`config.mk`:
```
export PLATFORM = ihp-sg13g2
export DESIGN_NAME = lt24_layer_compositor
export DESIGN_NICKNAME = d
export VERILOG_FILES = /design/src/rtl/lt24_layer_compositor.sv
export SDC_FILE = /design/constraint.sdc
export NUM_CORES = 1
export LEC_CHECK = 0
export BUFFER_PORTS_ARGS = -buffer_cell sg13g2_buf_2
export CORE_MARGIN = 30
export CORE_UTILIZATION = 35
export DETAILED_ROUTE_END_ITERATION = 10
export SYNTH_ARGS = -nofsm -noshare
export SYNTH_HDL_FRONTEND = slang
export SYNTH_SLANG_ARGS = --single-unit
```
`constraint.sdc`:
```
create_clock -name clk_clk -period 2.6 [get_ports clk_clk]
set_clock_uncertainty 0.05 [all_clocks]
set_input_delay 0.52 -clock clk_clk [delete_from_list [all_inputs] [get_ports clk_clk]]
set_output_delay 0.52 -clock clk_clk [all_outputs]
set_load 0.005 [all_outputs]
```
`src/rtl/lt24_layer_compositor.sv`:
```
`default_nettype none
// ============================================================================
// lt24_layer_compositor
// ----------------------------------------------------------------------------
// Walks every pixel of an H_RES x V_RES frame, reads an upscaled background
// word, overlays up to N_SPR colour-keyed sprite channels fetched from the
// picture memory, and emits RGB565 pixels on a valid/ready stream.
//
// Ports:
//   clk_clk, reset_reset          clock, synchronous active-high reset
//   frame_start/busy/frame_done   frame control and status
//   cfg_*                         staging sprite register write port
//   bg_*                          background memory s2 port (read only)
//   pic_*                         picture memory s2 port (read only)
//   pix_data/valid/ready/last     pixel output stream
//
// Revision: 1.0  initial release
// ============================================================================
module lt24_layer_compositor #(
  parameter int          H_RES    = 240,
  parameter int          V_RES    = 320,
  parameter int          BG_SHIFT = 2,
  parameter int          BG_AW    = 13,
  parameter int          PIC_AW   = 12,
  parameter int          N_SPR    = 4,
  parameter int          SPR_LOG2 = 4,
  parameter logic [15:0] TRANSP   = 16'hF81F
) (
  input  logic                         clk_clk,
  input  logic                         reset_reset,
  input  logic                         frame_start,
  output logic                         busy,
  output logic                         frame_done,
  input  logic                         cfg_write,
  input  logic [2:0]                   cfg_chan,
  input  logic                         cfg_en,
  input  logic [8:0]                   cfg_x,
  input  logic [8:0]                   cfg_y,
  input  logic [PIC_AW-2*SPR_LOG2-1:0] cfg_img,
  output logic [BG_AW-1:0]             bg_address,
  output logic                         bg_chipselect,
  output logic                         bg_clken,
  output logic                         bg_write,
  output logic [15:0]                  bg_writedata,
  output logic [1:0]                   bg_byteenable,
  input  logic [15:0]                  bg_readdata,
  output logic [PIC_AW-1:0]            pic_address,
  output logic                         pic_chipselect,
  output logic                         pic_clken,
  output logic                         pic_write,
  output logic [15:0]                  pic_writedata,
  output logic [1:0]                   pic_byteenable,
  input  logic [15:0]                  pic_readdata,
  output logic [15:0]                  pix_data,
  output logic                         pix_valid,
  input  logic                         pix_ready,
  output logic                         pix_last
);

  localparam int         IMG_W   = PIC_AW - 2*SPR_LOG2;
  localparam int         SPR_SZ  = 1 << SPR_LOG2;
  localparam int         BG_COLS = H_RES >> BG_SHIFT;
  localparam logic [2:0] K_TOP   = 3'(N_SPR - 1);
  localparam logic [8:0] X_LAST  = 9'(H_RES - 1);
  localparam logic [8:0] Y_LAST  = 9'(V_RES - 1);

  typedef enum logic [2:0] {
    S_IDLE = 3'd0,
    S_BG   = 3'd1,
    S_SPR  = 3'd2,
    S_CAP  = 3'd3,
    S_OUT  = 3'd4,
    S_DONE = 3'd5
  } state_t;

  state_t      state;
  logic [8:0]  x, y;
  logic [2:0]  k;
  logic [15:0] colour;
  logic        prev_hit;   // channel whose read is returning this cycle hit

  logic             stg_en  [N_SPR];
  logic [8:0]       stg_x   [N_SPR];
  logic [8:0]       stg_y   [N_SPR];
  logic [IMG_W-1:0] stg_img [N_SPR];
  logic             act_en  [N_SPR];
  logic [8:0]       act_x   [N_SPR];
  logic [8:0]       act_y   [N_SPR];
  logic [IMG_W-1:0] act_img [N_SPR];

  // Active registers of the channel currently being examined.
  logic             sel_en;
  logic [8:0]       sel_x, sel_y;
  logic [IMG_W-1:0] sel_img;
  logic             hit;

  always_comb begin
    sel_en  = 1'b0;
    sel_x   = '0;
    sel_y   = '0;
    sel_img = '0;
    for (int i = 0; i < N_SPR; i++) begin
      if (k == 3'(i)) begin
        sel_en  = act_en[i];
        sel_x   = act_x[i];
        sel_y   = act_y[i];
        sel_img = act_img[i];
      end
    end
  end

  // Widened by one bit so sprites near 511 never wrap back onto the frame.
  logic [9:0] x10, y10, sx10, sy10;
  assign x10  = {1'b0, x};
  assign y10  = {1'b0, y};
  assign sx10 = {1'b0, sel_x};
  assign sy10 = {1'b0, sel_y};
  assign hit  = sel_en && (x10 >= sx10) && (x10 < sx10 + 10'(SPR_SZ)) &&
                (y10 >= sy10) && (y10 < sy10 + 10'(SPR_SZ));

  assign bg_chipselect  = (state == S_BG);
  assign bg_address     = (state == S_BG)
                          ? BG_AW'(32'(y >> BG_SHIFT) * 32'(BG_COLS) + 32'(x >> BG_SHIFT))
                          : '0;
  assign pic_chipselect = (state == S_SPR) && hit;
  assign pic_address    = pic_chipselect
                          ? {sel_img, SPR_LOG2'(y - sel_y), SPR_LOG2'(x - sel_x)}
                          : '0;

  assign bg_clken       = 1'b1;
  assign bg_write       = 1'b0;
  assign bg_writedata   = 16'h0000;
  assign bg_byteenable  = 2'b11;
  assign pic_clken      = 1'b1;
  assign pic_write      = 1'b0;
  assign pic_writedata  = 16'h0000;
  assign pic_byteenable = 2'b11;

  always_ff @(posedge clk_clk) begin
    if (reset_reset) begin
      state      <= S_IDLE;
      x          <= '0;
      y          <= '0;
      k          <= '0;
      colour     <= '0;
      prev_hit   <= 1'b0;
      busy       <= 1'b0;
      frame_done <= 1'b0;
      pix_data   <= '0;
      pix_valid  <= 1'b0;
      pix_last   <= 1'b0;
      for (int i = 0; i < N_SPR; i++) begin
        stg_en[i]  <= 1'b0;
        stg_x[i]   <= '0;
        stg_y[i]   <= '0;
        stg_img[i] <= '0;
        act_en[i]  <= 1'b0;
        act_x[i]   <= '0;
        act_y[i]   <= '0;
        act_img[i] <= '0;
      end
    end else begin
      if (cfg_write) begin
        for (int i = 0; i < N_SPR; i++) begin
          if (cfg_chan == 3'(i)) begin
            stg_en[i]  <= cfg_en;
            stg_x[i]   <= cfg_x;
            stg_y[i]   <= cfg_y;
            stg_img[i] <= cfg_img;
          end
        end
      end

      case (state)
        S_IDLE: begin
          if (frame_start) begin
            // Copies the pre-write staging values, so a coincident
            // cfg_write only lands in the following frame.
            for (int i = 0; i < N_SPR; i++) begin
              act_en[i]  <= stg_en[i];
              act_x[i]   <= stg_x[i];
              act_y[i]   <= stg_y[i];
              act_img[i] <= stg_img[i];
            end
            x     <= '0;
            y     <= '0;
            busy  <= 1'b1;
            state <= S_BG;
          end
        end
        S_BG: begin
          k     <= K_TOP;
          state <= S_SPR;
        end
        S_SPR: begin
          if (k == K_TOP) begin
            colour <= bg_readdata;
          end else if (prev_hit && (pic_readdata != TRANSP)) begin
            colour <= pic_readdata;
          end
          prev_hit <= hit;
          if (k == 3'd0) begin
            state <= S_CAP;
          end else begin
            k <= k - 3'd1;
          end
        end
        S_CAP: begin
          pix_data  <= (prev_hit && (pic_readdata != TRANSP)) ? pic_readdata : colour;
          pix_valid <= 1'b1;
          pix_last  <= (x == X_LAST) && (y == Y_LAST);
          state     <= S_OUT;
        end
        S_OUT: begin
          if (pix_ready) begin
            pix_valid <= 1'b0;
            pix_last  <= 1'b0;
            if (pix_last) begin
              frame_done <= 1'b1;
              state      <= S_DONE;
            end else begin
              if (x == X_LAST) begin
                x <= '0;
                y <= y + 9'd1;
              end else begin
                x <= x + 9'd1;
              end
              state <= S_BG;
            end
          end
        end
        S_DONE: begin
          frame_done <= 1'b0;
          busy       <= 1'b0;
          state      <= S_IDLE;
        end
        default: state <= S_IDLE;
      endcase
    end
  end

endmodule
`default_nettype wire

```
==> After elaboration in Yosys (flattened, before gate mapping) <==
Memories as Yosys holds them, arrays and structs flattened.
Index checks and enable logic that the tools add are counted.
{ "word_totals": {"regBits": 61, "mem_bits_rw": 184, "inputBits": 63, "out_inout_bits": 87, "elab_cells": 205, "n_memories": 8} }
{ "op_classes": {"add_sub_neg": 8, "n_mul": 1, "n_lt_le_gt_ge": 4, "eq_ne": 21, "n_mux": 98, "n_bitwise": 32, "reduce_logical": 22} }
{ "mem_list": {"columns": ["memory", "depth", "word_bits", "rd", "rd_ports_with_merged_regs", "write_ports", "line", "source"], "rows": [
  ["act_x", 4, 9, 4, 0, 4, "87", "logic [8:0] act_x [N_SPR];"],
  ["act_y", 4, 9, 4, 0, 4, "88", "logic [8:0] act_y [N_SPR];"],
  ["stg_x", 4, 9, 4, 0, 4, "83", "logic [8:0] stg_x [N_SPR];"],
  ["stg_y", 4, 9, 4, 0, 4, "84", "logic [8:0] stg_y [N_SPR];"],
  ["act_img", 4, 4, 4, 0, 4, "89", "logic [IMG_W-1:0] act_img [N_SPR];"],
  ["stg_img", 4, 4, 4, 0, 4, "85", "logic [IMG_W-1:0] stg_img [N_SPR];"],
  ["+2 memories", null, null, null, null, null, null, null]
]} }
{ "op_table": {"columns": ["op", "n"], "rows": [
  ["$mux W9", 31],
  ["$mux W4", 12],
  ["$mux W1", 38],
  ["$pmux W9 S2", 2],
  ["$mux W16", 2],
  ["$or A1 B1 Y1", 32],
  ["$add A9 B5 Y10 const B", 2],
  ["$lt A9 B10 Y1", 2],
  ["$add A9 B1 Y9 const B", 2],
  ["$eq A3 B2 Y1 const B", 6],
  ["$ge A9 B9 Y1", 2],
  ["$ne A16 B16 Y1 const B", 1],
  ["$mux W3", 5],
  ["$pmux W3 S5", 1],
  ["$ne A2 B2 Y1 const B", 7],
  ["$add A13 B7 Y13", 1],
  ["$mux W13", 1],
  ["$mux W12", 1],
  ["$mul A7 B4 Y11 const B", 1],
  ["$reduce_bool A2 Y1", 5],
  ["$eq A3 B1 Y1 const B", 3],
  ["$eq A9 B8 Y1 const B", 1],
  ["$eq A9 B9 Y1 const B", 1],
  ["$logic_not A3 Y1", 3],
  ["other kinds (10)", 24]
]} }

==> Longest topological paths before layout <==
Gate-level depths: netlist (run 1).
{ "logic_depth": {"ltp_word": 12, "depth_mapped": 14, "depth_no_buf": 9} }

==> Worst setup path before layout (run 1) <==
No wires, ideal clock.
{ "synth_path": {"path_kind": "register to output", "start": "register k[1]", "end": "output port pic_address[10]", "arrival_ns": 1.676, "required_ns": 2.030, "slack_ns": 0.354, "stages_incl_launch_ff": 14, "n_path_buf": 5, "cell_sequence": "dfrbpq_1 > buf_8 > buf_16 > mux4_1 > buf_8 > nand4_1 > nor2_2 > nand3_1 > a221oi_1 > inv_1 > or4_1 > buf_4 > buf_16 > nor3_2"} }
{ "synth_via": {"elab_chain_cells": 12, "elab_cells_between_ends": 32, "cone_classes": "add/sub (2); order compare (4); eq/ne (3); mux (17); reduce/logical (6)"} }
{ "synth_rtl": {"columns": ["element", "line", "source"], "rows": [
  ["start, declared", "78", "logic [2:0] k;"],
  ["start signal, assigned", "205", "k <= k - 3'd1;"],
  ["$logic_not A3 Y1", "103", "if (k == 3'(i)) begin"],
  ["$mux W9 (4 in series)", "103", null],
  ["$add A9 B5 Y10 / $ge A9 B9 Y1 (equally long branches)", "118", "assign hit = sel_en && (x10 >= sx10) && (x10 < sx10 + 10'(SPR_SZ)) &&"],
  ["$lt A9 B10 Y1 / $logic_and A1 B1 Y1 (equally long branches)", "118", null],
  ["$logic_and A1 B1 Y1 (2 in series)", "118", null],
  ["$logic_and A1 B1 Y1", "119", "(y10 >= sy10) && (y10 < sy10 + 10'(SPR_SZ));"],
  ["$logic_and A1 B1 Y1", "125", "assign pic_chipselect = (state == S_SPR) && hit;"],
  ["$mux W12 (*)", "127", "? {sel_img, SPR_LOG2'(y - sel_y), SPR_LOG2'(x - sel_x)}"],
  ["end, declared", "47", "output logic [PIC_AW-1:0] pic_address,"]
]} }
Every way passes the cells marked *; elsewhere a longest branch is shown, timed or not.

==> Final worst setup path (run 1) <==
{ "layout_path": {"start": "register k[1]", "end": "output port pic_address[1]"} }
Same word-level chain as after synthesis.

==> results of run 1 <==
==> flip-flops by register name (all words and copies together), names as in the netlist <==
signal / flops
stg_img: 16
colour: 16
act_x: 36
pix_data: 16
act_en: 4
stg_en: 4
prev_hit: 1
act_img: 16
y: 9
state: 3
pix_valid: 1
stg_x: 36
frame_done: 1
x: 9
stg_y: 36
pix_last: 1
act_y: 36
k: 3
busy: 1
==> final cells by class <==
cell class,count,area (um2)
Sequential cell,245,12000
Inverter,37,209
Clock buffer,42,1690
Tie cell,285,2070
Timing Repair Buffer,387,3340
Fill cell,4369,40000
Multi-Input combinational cell,1196,11500
==> through the flow <==
| step | TNS (ns) | worst slack [ns] | hold slack, ns | instances |
|---|---|---|---|---|
| floorplan | 0 | 0.354 | 0.223 | 1943 |
| global placement | 0 | 0.0619 | 0.234 | 2061 |
| global route | -5.26 | -0.421 | 0.255 | 2192 |
| CTS | -1.39 | -0.125 | 0.248 | 2155 |
| finish | -3.13 | -0.245 | 0.244 | 2192 |
| detailed placement | 0 | 0.00586 | 0.240 | 2061 |
==> worst max-delay path by stage <==
stage          start  slack (ns)              end  cells past startpoint
2_1_floorplan   k[1]        0.35  pic_address[10]                     13
3_3_place_gp    k[1]        0.06   pic_address[4]                     13
3_5_place_dp    k[1]       0.006   pic_address[4]                     13
4_1_cts         k[1]       -0.13   pic_address[4]                     12
5_1_grt         k[0]       -0.42   pic_address[7]                     19
6_report        k[1]       -0.24   pic_address[1]                     14
==> tightest hold or removal path, delay by kind of cell (launching register included) <==
family / cells / cell delay (ns)
compound gates: 1 / 0.05
flops: 1 / 0.18
simple gates: 1 / 0.04
==> cell families after synthesis <==
group | after synthesis | share of synthesized area (%)
and+or+nand+nor | 748 | 24.4
AOI/OAI and AO/OA | 352 | 13.4
DFF | 245 | 47.7
buffers and inverters | 217 | 6.99
muxes | 51 | 4.87
xor gates and xnor gates | 45 | 2.60
other | 2 | 0.0577
==> cell usage after synthesis, types with 19 or more instances <==
master and n:
a21oi_1 139, a22oi_1 19, o21ai_1 165, mux2_1 36, nor2_1 126, buf_1 153
nor3_1 52, xnor2_1 36, inv_1 36, nand2b_1 109, dfrbpq_1 245, nand2_1 348
==> cells in the final DEF, fill, tap and decap left out, types with 9 or more instances in the layout <==
cell type  Yosys  routed
a21o_1        11      10
a21oi_1      139     133
a221oi_1      18      18
a22oi_1       19      19
and2_1        11       9
buf_1        153     225
buf_16         2      33
buf_2         10     143
buf_8          5      21
dfrbpq_1     245     237
inv_1         36      33
mux2_1        36      36
mux4_1        15      15
nand2_1      348     344
nand2b_1     109     109
nand3_1       18      18
nand3b_1      12      12
nand4_1       13      13
nor2_1       126     123
nor2b_1       17      14
nor3_1        52      48
nor3_2         9      13
o21ai_1      165     165
or2_1          9       9
tiehi          1     251
tielo          1      34
xnor2_1       36      36
xor2_1         9       9
==> timing repair <==
item	4_1_cts	5_1_grt
setup buffers	52	38
setup endpoints to repair	15	18
resized for setup	29	48
pin swaps	26	32
==> per-layer routing <==
layer | track usage [%] | vias to the layer above
Metal1 | - | 6487
Metal2 | 15.8 | 5503
Metal3 | 10.7 | 262
Metal4 | 0.236 | 5
Metal5 | 0 | -
==> power by group through the flow <==
stage                     Combinational (mW)  Sequential (mW)  Clock, mW
after floorplan                        0.431             5.25          0
after global placement                 0.586             5.27          0
after detailed placement               0.594             5.27          0
after CTS                              0.616             5.23       3.22
after global routing                   0.707             5.23       3.36
final                                  0.640             5.23       3.18
==> flow_summary.toml, run 1 <==
[worst_setup_path]
r2r_slack_ns = -0.15
crit_slowest_cell = "or4_1"
crit_fanout = 7
r2r-start = "k[1]"
cpPeakStageDelay_ns = 0.26
worstPathBufferInverterCount = 6
worstPathRequired_ns = 2.03
worstSetupEndpointType = "output port"
crit_chain = "buf_8, mux2_1, a22oi_1, mux2_1, a21o_1, o21ai_1, buf_1, buf_1, a221oi_1, or4_1, buf_8, buf_1, nor3_2, buf_2"
critPathKind = "reg2out"
startpoint_type = "flip-flop"
cpMostUsedCell = "buf_1"
timing.rr.end = "prev_hit"
worst-r2r-cell-count = 26
arrival_ns = 2.27
crit_family = "buffers and inverters"

[route]
drc = 0
wl_per_cell_um = 25.4
routed_wl_mm = 55.7
top_layer = "Metal5"
drt-vias-per-instance = 5.59
firstDrtPassIters = 5
wl_metal4_mm = 1.78
detail-route-antenna-nets = 0
drt_iter0_drc = 582
drt-metal2-wl_mm = 29.4
wl_metal3_mm = 24.5
route.vias.total = 12257

[min_path]
min_path_type = "reg2reg"
hold_end = "act_x[1][6]"
hold_path_depth = 2
min-delay-start = "stg_x[1][6]"

[timing]
final.period_utilization_pct = 109
finalSetupViolations = 14
setup_slack_ns = -0.245
tightestPinTransition_ns = 0.424
drv_slew = 0
fin_crit_ns = 2.84
hold_viol = 0
relSlewSlack_pct = 83.1
drv_fanout = 0
max_freq_ghz = 0.351
rsz0062_at_grt = "true"

[yosys]
ys_seq_area_share_pct = 47.7
synth_top_area_share_pct = 47.7
synth_cell_types = 38
ys.flop_type = "dfrbpq_1"
synth_top_area_cell = "dfrbpq_1"
synth.area.top_cells = "dfrbpq_1 48%, nand2_1 10%, o21ai_1 5.9%"
yosys_warnings = 1
synth-seq-cells = 245
syn-cell-area_um2 = 25200
syn_avg_cell_area_um2 = 15.2
syn_inst = 1660

[die]
taps = 0
placeableCoreArea_um2 = 70900
die-area_um2 = 108000
die_w_um = 328
io_pins = 150
rows = 70
start_util_pct = 35.5
die_h_um = 328

[placed_design]
dp_hpwl_mm = 43.8
place_area_um2 = 28200
io_buffers = 109
gp_congestion = 0.499

[grt]
grt_overflow = 0
grt_start_max_net_pins = 9
antenna_found_initial = 0
grtUsageTotal_pct = 6.55
grt_pass1_wl_mm = 84.4
first_global_vias = 12629

[pwr]
power_frac_comb_pct = 7.1
power_density_nw_per_um2 = 293
clkPwrFrac_pct = 35.1
total_power_mw = 9.05
p_seq_share_pct = 57.8
intPower_mw = 7.54
cellLeakagePower_nw = 2630
swShare_pct = 16.6
switching_power_mw = 1.50
ir_worst_vdd_mv = 4.99

[cells_and_area]
areaGrowthSynthToFinish_pct = 22.5
drive_above_1_share_pct = 11.5
antenna_cells = 0
nets = 2255
final_area_um2 = 30800
fin_util_pct = 43.5

[clocking]
cts_buffer_depth = 3
cts_buffers = 40
cts_tree = "built"
hold_buffers = 0
path_clk_slew_ns = 0.03
clockRootBuffer = "buf_8"
htree_levels = 3
cts_sinks = 245
clock_latency_ns = 0.30

[status]
status = "finished, violations left"
violations = "setup timing"

[run]
cap_violations = 0
(Power assumes the default switching activity.)
==> run 2, diff against run 1 <==
Clock period 2.6 ns to 2.9 ns, I/O delays scaled along.
==> flow_summary.toml, run 2 (synthesis gave the netlist of run 1 again) <==
[pwr]
power_density_nw_per_um2 = 268
p_seq_share_pct = 58.0
ir_worst_vdd_mv = 5.80
switching_power_mw = 1.34
intPower_mw = 6.74
swShare_pct = 16.5
power_frac_comb_pct = 6.8
cellLeakagePower_nw = 2660
clkPwrFrac_pct = 35.2

[grt]
antenna_found_initial = 0
grt_overflow = 0
grtUsageTotal_pct = 6.45
first_global_vias = 12231
grt_pass1_wl_mm = 82.5
grt_start_max_net_pins = 9

[placed_design]
dp_cells = 2045
gp_congestion = 0.491
dp_hpwl_mm = 43.7
io_buffers = 109

[worst_setup_path]
worstPathRequired_ns = 2.27
worstPathBufferInverterCount = 5
crit_slowest_cell = "a221oi_1"
cpPeakStageDelay_ns = 0.26
arrival_ns = 2.26
crit_family = "compound AO/OA/AOI/OAI gates"
startpoint_type = "flip-flop"
crit_fanout = 8
worstSetupEndpointType = "output port"
critPathKind = "reg2out"
crit_chain = "buf_8, buf_16, mux2_1, a22oi_1, a22oi_1, a221oi_1, nor2_1, a221oi_1, nand3b_1, buf_8, buf_1, nor3_2, buf_2"

[status]
status = "finished clean"

[clocking]
hold_buffers = 0
cts_buffer_depth = 3
htree_levels = 3
path_clk_slew_ns = 0.02
cts_buffers = 40
cts_tree = "built"
clock_latency_ns = 0.30
cts_sinks = 245
clockRootBuffer = "buf_8"

[cells_and_area]
final_common_cell = "nand2_1"
drive_above_1_share_pct = 9.29
most-common-layout-cells = "347 x nand2_1, 251 x tiehi, 243 x dfrbpq_1, 195 x buf_1, 165 x o21ai_1"
antenna_cells = 0
num-fill-cells = 4414
layout.cells.non_filler = 2131
areaGrowthSynthToFinish_pct = 19.8
nets = 2194
fin_util_pct = 42.5

[route]
drt_iter0_drc = 593
firstDrtPassIters = 7
wl_per_cell_um = 25.7
detail-route-antenna-nets = 0
drt-vias-per-instance = 5.60
routed_wl_mm = 54.7
route.vias.total = 11926
drc = 0

[timing]
fin_crit_ns = 2.89
relSlewSlack_pct = 84.5
drv_slew = 0
max_freq_ghz = 0.346
finalSetupViolations = 0
tightestPinTransition_ns = 0.389
drv_fanout = 0
rsz0062_at_grt = "true"
final.period_utilization_pct = 99.7
holdWs_ns = 0.243
hold_viol = 0

[die]
die_w_um = 328
die_h_um = 328
rows = 70
die-area_um2 = 108000
placeableCoreArea_um2 = 70900
start_util_pct = 35.5
taps = 0
io_pins = 150

[min_path]
min_path_type = "reg2reg"

[run]
cap_violations = 0
==> run 2: changes by cell type in the layout (fill, tap and decap cells not counted), sizes merged <==
| cell | delta |
|---|---|
| buf | -61 |
==> run 2: power groups by stage <==
stage	combinational [mW]	clock [mW]	sequential [mW]
after CTS	0.522	2.88	4.69
after detailed placement	0.514	0	4.72
after global routing	0.609	3.00	4.69
final	0.550	2.85	4.69
after global placement	0.508	0	4.72
after floorplan	0.386	0	4.71
==> run 2: per-stage QoR <==
stage	setup slack [ns]	setup TNS, ns	area (um2)	power, mW
after global placement	0.174	0	28000	5.23
after CTS	0.000117	0	29900	8.09
after global routing	-0.181	-2.02	30100	8.30
final	0.00918	0	30100	8.08
after floorplan	0.594	0	27200	5.09
after detailed placement	0.0876	0	28000	5.24
==> run 2: final timing paths <==
path / start / end / slack [ns] / cells past startpoint
setup / recovery: k[1] / pic_address[11] / 0.009 / 13
hold / removal: stg_y[0][5] / act_y[0][5] / 0.24 / 2
setup reg to reg: x[6] / y[8] / 0.68 / 9
hold reg to reg: stg_y[0][5] / act_y[0][5] / 0.24 / 2
==> run 2: worst reg2reg max path, stage by stage, from the launching register on <==
cell	delay, ns
dfrbpq_1	0.26
buf_1	0.21
nand4_1	0.14
nor4_1	0.37
o21ai_1	0.32
nor3_1	0.25
nor2b_1	0.22
nand2_1	0.10
xnor2_1	0.10
nor2_1	0.06
==> run 2: cell type report <==
type,instances,area (um2),share of cell area (%)
Multi-Input combinational cell,1196,11400,38.0
Inverter,37,203,0.674
Clock buffer,42,1690,5.60
Tie cell,285,2070,6.86
Timing Repair Buffer,326,2730,9.07
Sequential cell,245,12000,39.8
==> run 2: routing by layer <==
metal	track usage [%]	wire [um]	vias to the layer above
Metal5	0	0	-
Metal3	10.5	24500	243
Metal2	15.4	28700	5307
Metal4	0.298	1570	0
Metal1	-	-	6376
==> run 2: timing repair <==
action                                  4_1_cts  5_1_grt
gates cloned                                  0        0
setup buffers                                26       18
gates resized for setup                      11       21
endpoints found under the setup margin       13       15
pin swaps                                    13       15
==> run 3, diff against run 2 <==
Settings changed: ABC_AREA set to 1.
==> flow_summary.toml, run 3 <==
[route]
route.vias.total = 10765
routed_wl_mm = 50.0
wl_per_cell_um = 24.9
firstDrtPassIters = 4
drt-vias-per-instance = 5.37
drc = 0
detail-route-antenna-nets = 0
drt_iter0_drc = 418

[yosys]
synth.area.top_cells = "dfrbpq_1 53%, o21ai_1 9.8%, nand2_1 9.7%"
syn_avg_cell_area_um2 = 14.8
ys.flop_type = "dfrbpq_1"
yosys_warnings = 1
synth_common_cells = "301 x nand2_1, 245 x dfrbpq_1, 244 x o21ai_1"
synth_top_area_share_pct = 53.1
syn-cell-area_um2 = 22600
synth-seq-cells = 245
ys_seq_area_share_pct = 53.1
synth_cell_types = 36
synth_most_common_cell = "nand2_1"
synth_top_area_cell = "dfrbpq_1"
syn_inst = 1521

[die]
rows = 67
die-area_um2 = 98600
die_w_um = 314
start_util_pct = 35.2
taps = 0
io_pins = 150
die_h_um = 314
placeableCoreArea_um2 = 64200

[grt]
first_global_vias = 11078
grt_overflow = 0
grtUsageTotal_pct = 6.49
grt_start_max_net_pins = 9
antenna_found_initial = 0
grt_pass1_wl_mm = 74.8

[clocking]
clockRootBuffer = "buf_8"
path_clk_slew_ns = 0.03
cts_tree = "built"
cts_sinks = 245
cts_buffer_depth = 3
hold_buffers = 0
clock_latency_ns = 0.30
htree_levels = 3
cts_buffers = 40

[cells_and_area]
nets = 2067
most-common-layout-cells = "285 x nand2_1, 251 x tiehi, 244 x o21ai_1, 238 x dfrbpq_1, 203 x inv_1"
seqCellArea_um2 = 12000
final_common_cell = "nand2_1"
multi_input_area_um2 = 8520
drive_above_1_share_pct = 13.6
areaGrowthSynthToFinish_pct = 23.7
fin_util_pct = 43.5
num-fill-cells = 3972
antenna_cells = 0

[worst_setup_path]
worstSetupEndpointType = "output port"
critPathKind = "reg2out"
crit_fanout = 4
worstPathRequired_ns = 2.27
startpoint_type = "flip-flop"
arrival_ns = 2.20

[pwr]
power_density_nw_per_um2 = 291
cellLeakagePower_nw = 2390
ir_worst_vdd_mv = 7.11
total_power_mw = 8.12

[timing]
tightestPinTransition_ns = 0.642
finalSetupViolations = 0
setup_slack_ns = 0.0729
hold_viol = 0
final.period_utilization_pct = 97.5
rsz0062_at_grt = "true"
drv_fanout = 0
relSlewSlack_pct = 74.4
fin_crit_ns = 2.83
drv_slew = 0
max_freq_ghz = 0.354

[placed_design]
io_buffers = 109
dp_hpwl_mm = 39.8
gp_congestion = 0.539
place_ws_ns = 0.0981

[status]
status = "finished clean"

[run]
cap_violations = 0

[min_path]
min_path_type = "reg2reg"
## run 3: cell count changes after synthesis, sizes merged, moves of 10 or more
| cell | before | now |
|---|---|---|
| a21oi | 139 | 80 |
| a22oi | 19 | 38 |
| buf | 180 | 117 |
| inv | 37 | 215 |
| mux2 | 36 | 0 |
| mux4 | 15 | 0 |
| nand2 | 349 | 322 |
| nand2b | 110 | 27 |
| nand3b | 12 | 1 |
| nand4 | 13 | 3 |
| nor2 | 127 | 88 |
| nor3 | 61 | 41 |
| o21ai | 165 | 244 |
| xnor2 | 36 | 20 |
## run 3: timing repair
item / 4_1_cts / 5_1_grt
pin swaps: 6 / 32
setup buffers: 13 / 50
resized for setup: 13 / 59
endpoints found under the setup margin: 15 / 18
## run 3: power by group
group	internal, mW	switching [mW]
Clock	1.83	0.997
Sequential	4.71	0.0366
Combinational	0.171	0.375
Total	6.71	1.41
## run 3: layout make-up
cell class | instances | area share, %
sequential | 245 | 43.0
multi-input combinational | 942 | 30.5
timing repair buffer | 275 | 8.74
clock inverter | 2 | 0.0455
inverter | 215 | 4.33
clock buffer | 41 | 5.96
tie | 285 | 7.41
## run 3: routing by layer
layer,track usage (%),up-vias,wire [um]
Metal5,0,-,0
Metal4,0.104,0,1100
Metal2,15.3,4837,26200
Metal3,11.0,171,22700
Metal1,-,5757,-
## run 3: cells by family (layout without fill, tap and decap cells)
family          Yosys count  count (layout)  share of synthesized area, %
xor+xnor                 23              23                          1.48
simple gates            529             529                          18.8
other cells               2             285                        0.0643
buf+inv                 332             533                          9.79
compound gates          390             390                          16.7
flops                   245             245                          53.1
## run 3: final timing paths
kind / from / endpoint / slack, ns / depth (start not counted)
worst min-delay path: stg_img[3][1] / act_img[3][1] / 0.23 / 2
worst max register to register: y[4] / prev_hit / 0.93 / 24
worst max-delay path: k[1] / pic_address[4] / 0.07 / 22
worst min register to register: stg_img[3][1] / act_img[3][1] / 0.23 / 2
## run 3: metrics by stage
stage               cells  setup TNS [ns]  hold WS [ns]  instance area, um2
floorplan            1804               0         0.218               24600
global placement     1900               0         0.225               25400
detailed placement   1900               0         0.227               25400
CTS                  1956       -0.000241         0.233               27200
global route         2005           -1.23         0.242               27900
finish               2005               0         0.231               27900
## run 3: worst max-delay path, stage by stage (launching register included)
cell	delay, ns
dfrbpq_2	0.22
nand2_2	0.07
nor2_2	0.18
buf_8	0.13
nand2_2	0.04
o21ai_1	0.05
nor3_2	0.08
nor2_2	0.07
o21ai_1	0.11
nand2_2	0.05
nand3_1	0.09
nand3_1	0.06
nand2_1	0.08
nand2_2	0.05
nand2_2	0.05
nand2_2	0.03
nand2_2	0.05
nor2b_2	0.06
nand2_2	0.10
buf_8	0.11
buf_16	0.07
a21oi_2	0.07
buf_2	0.10
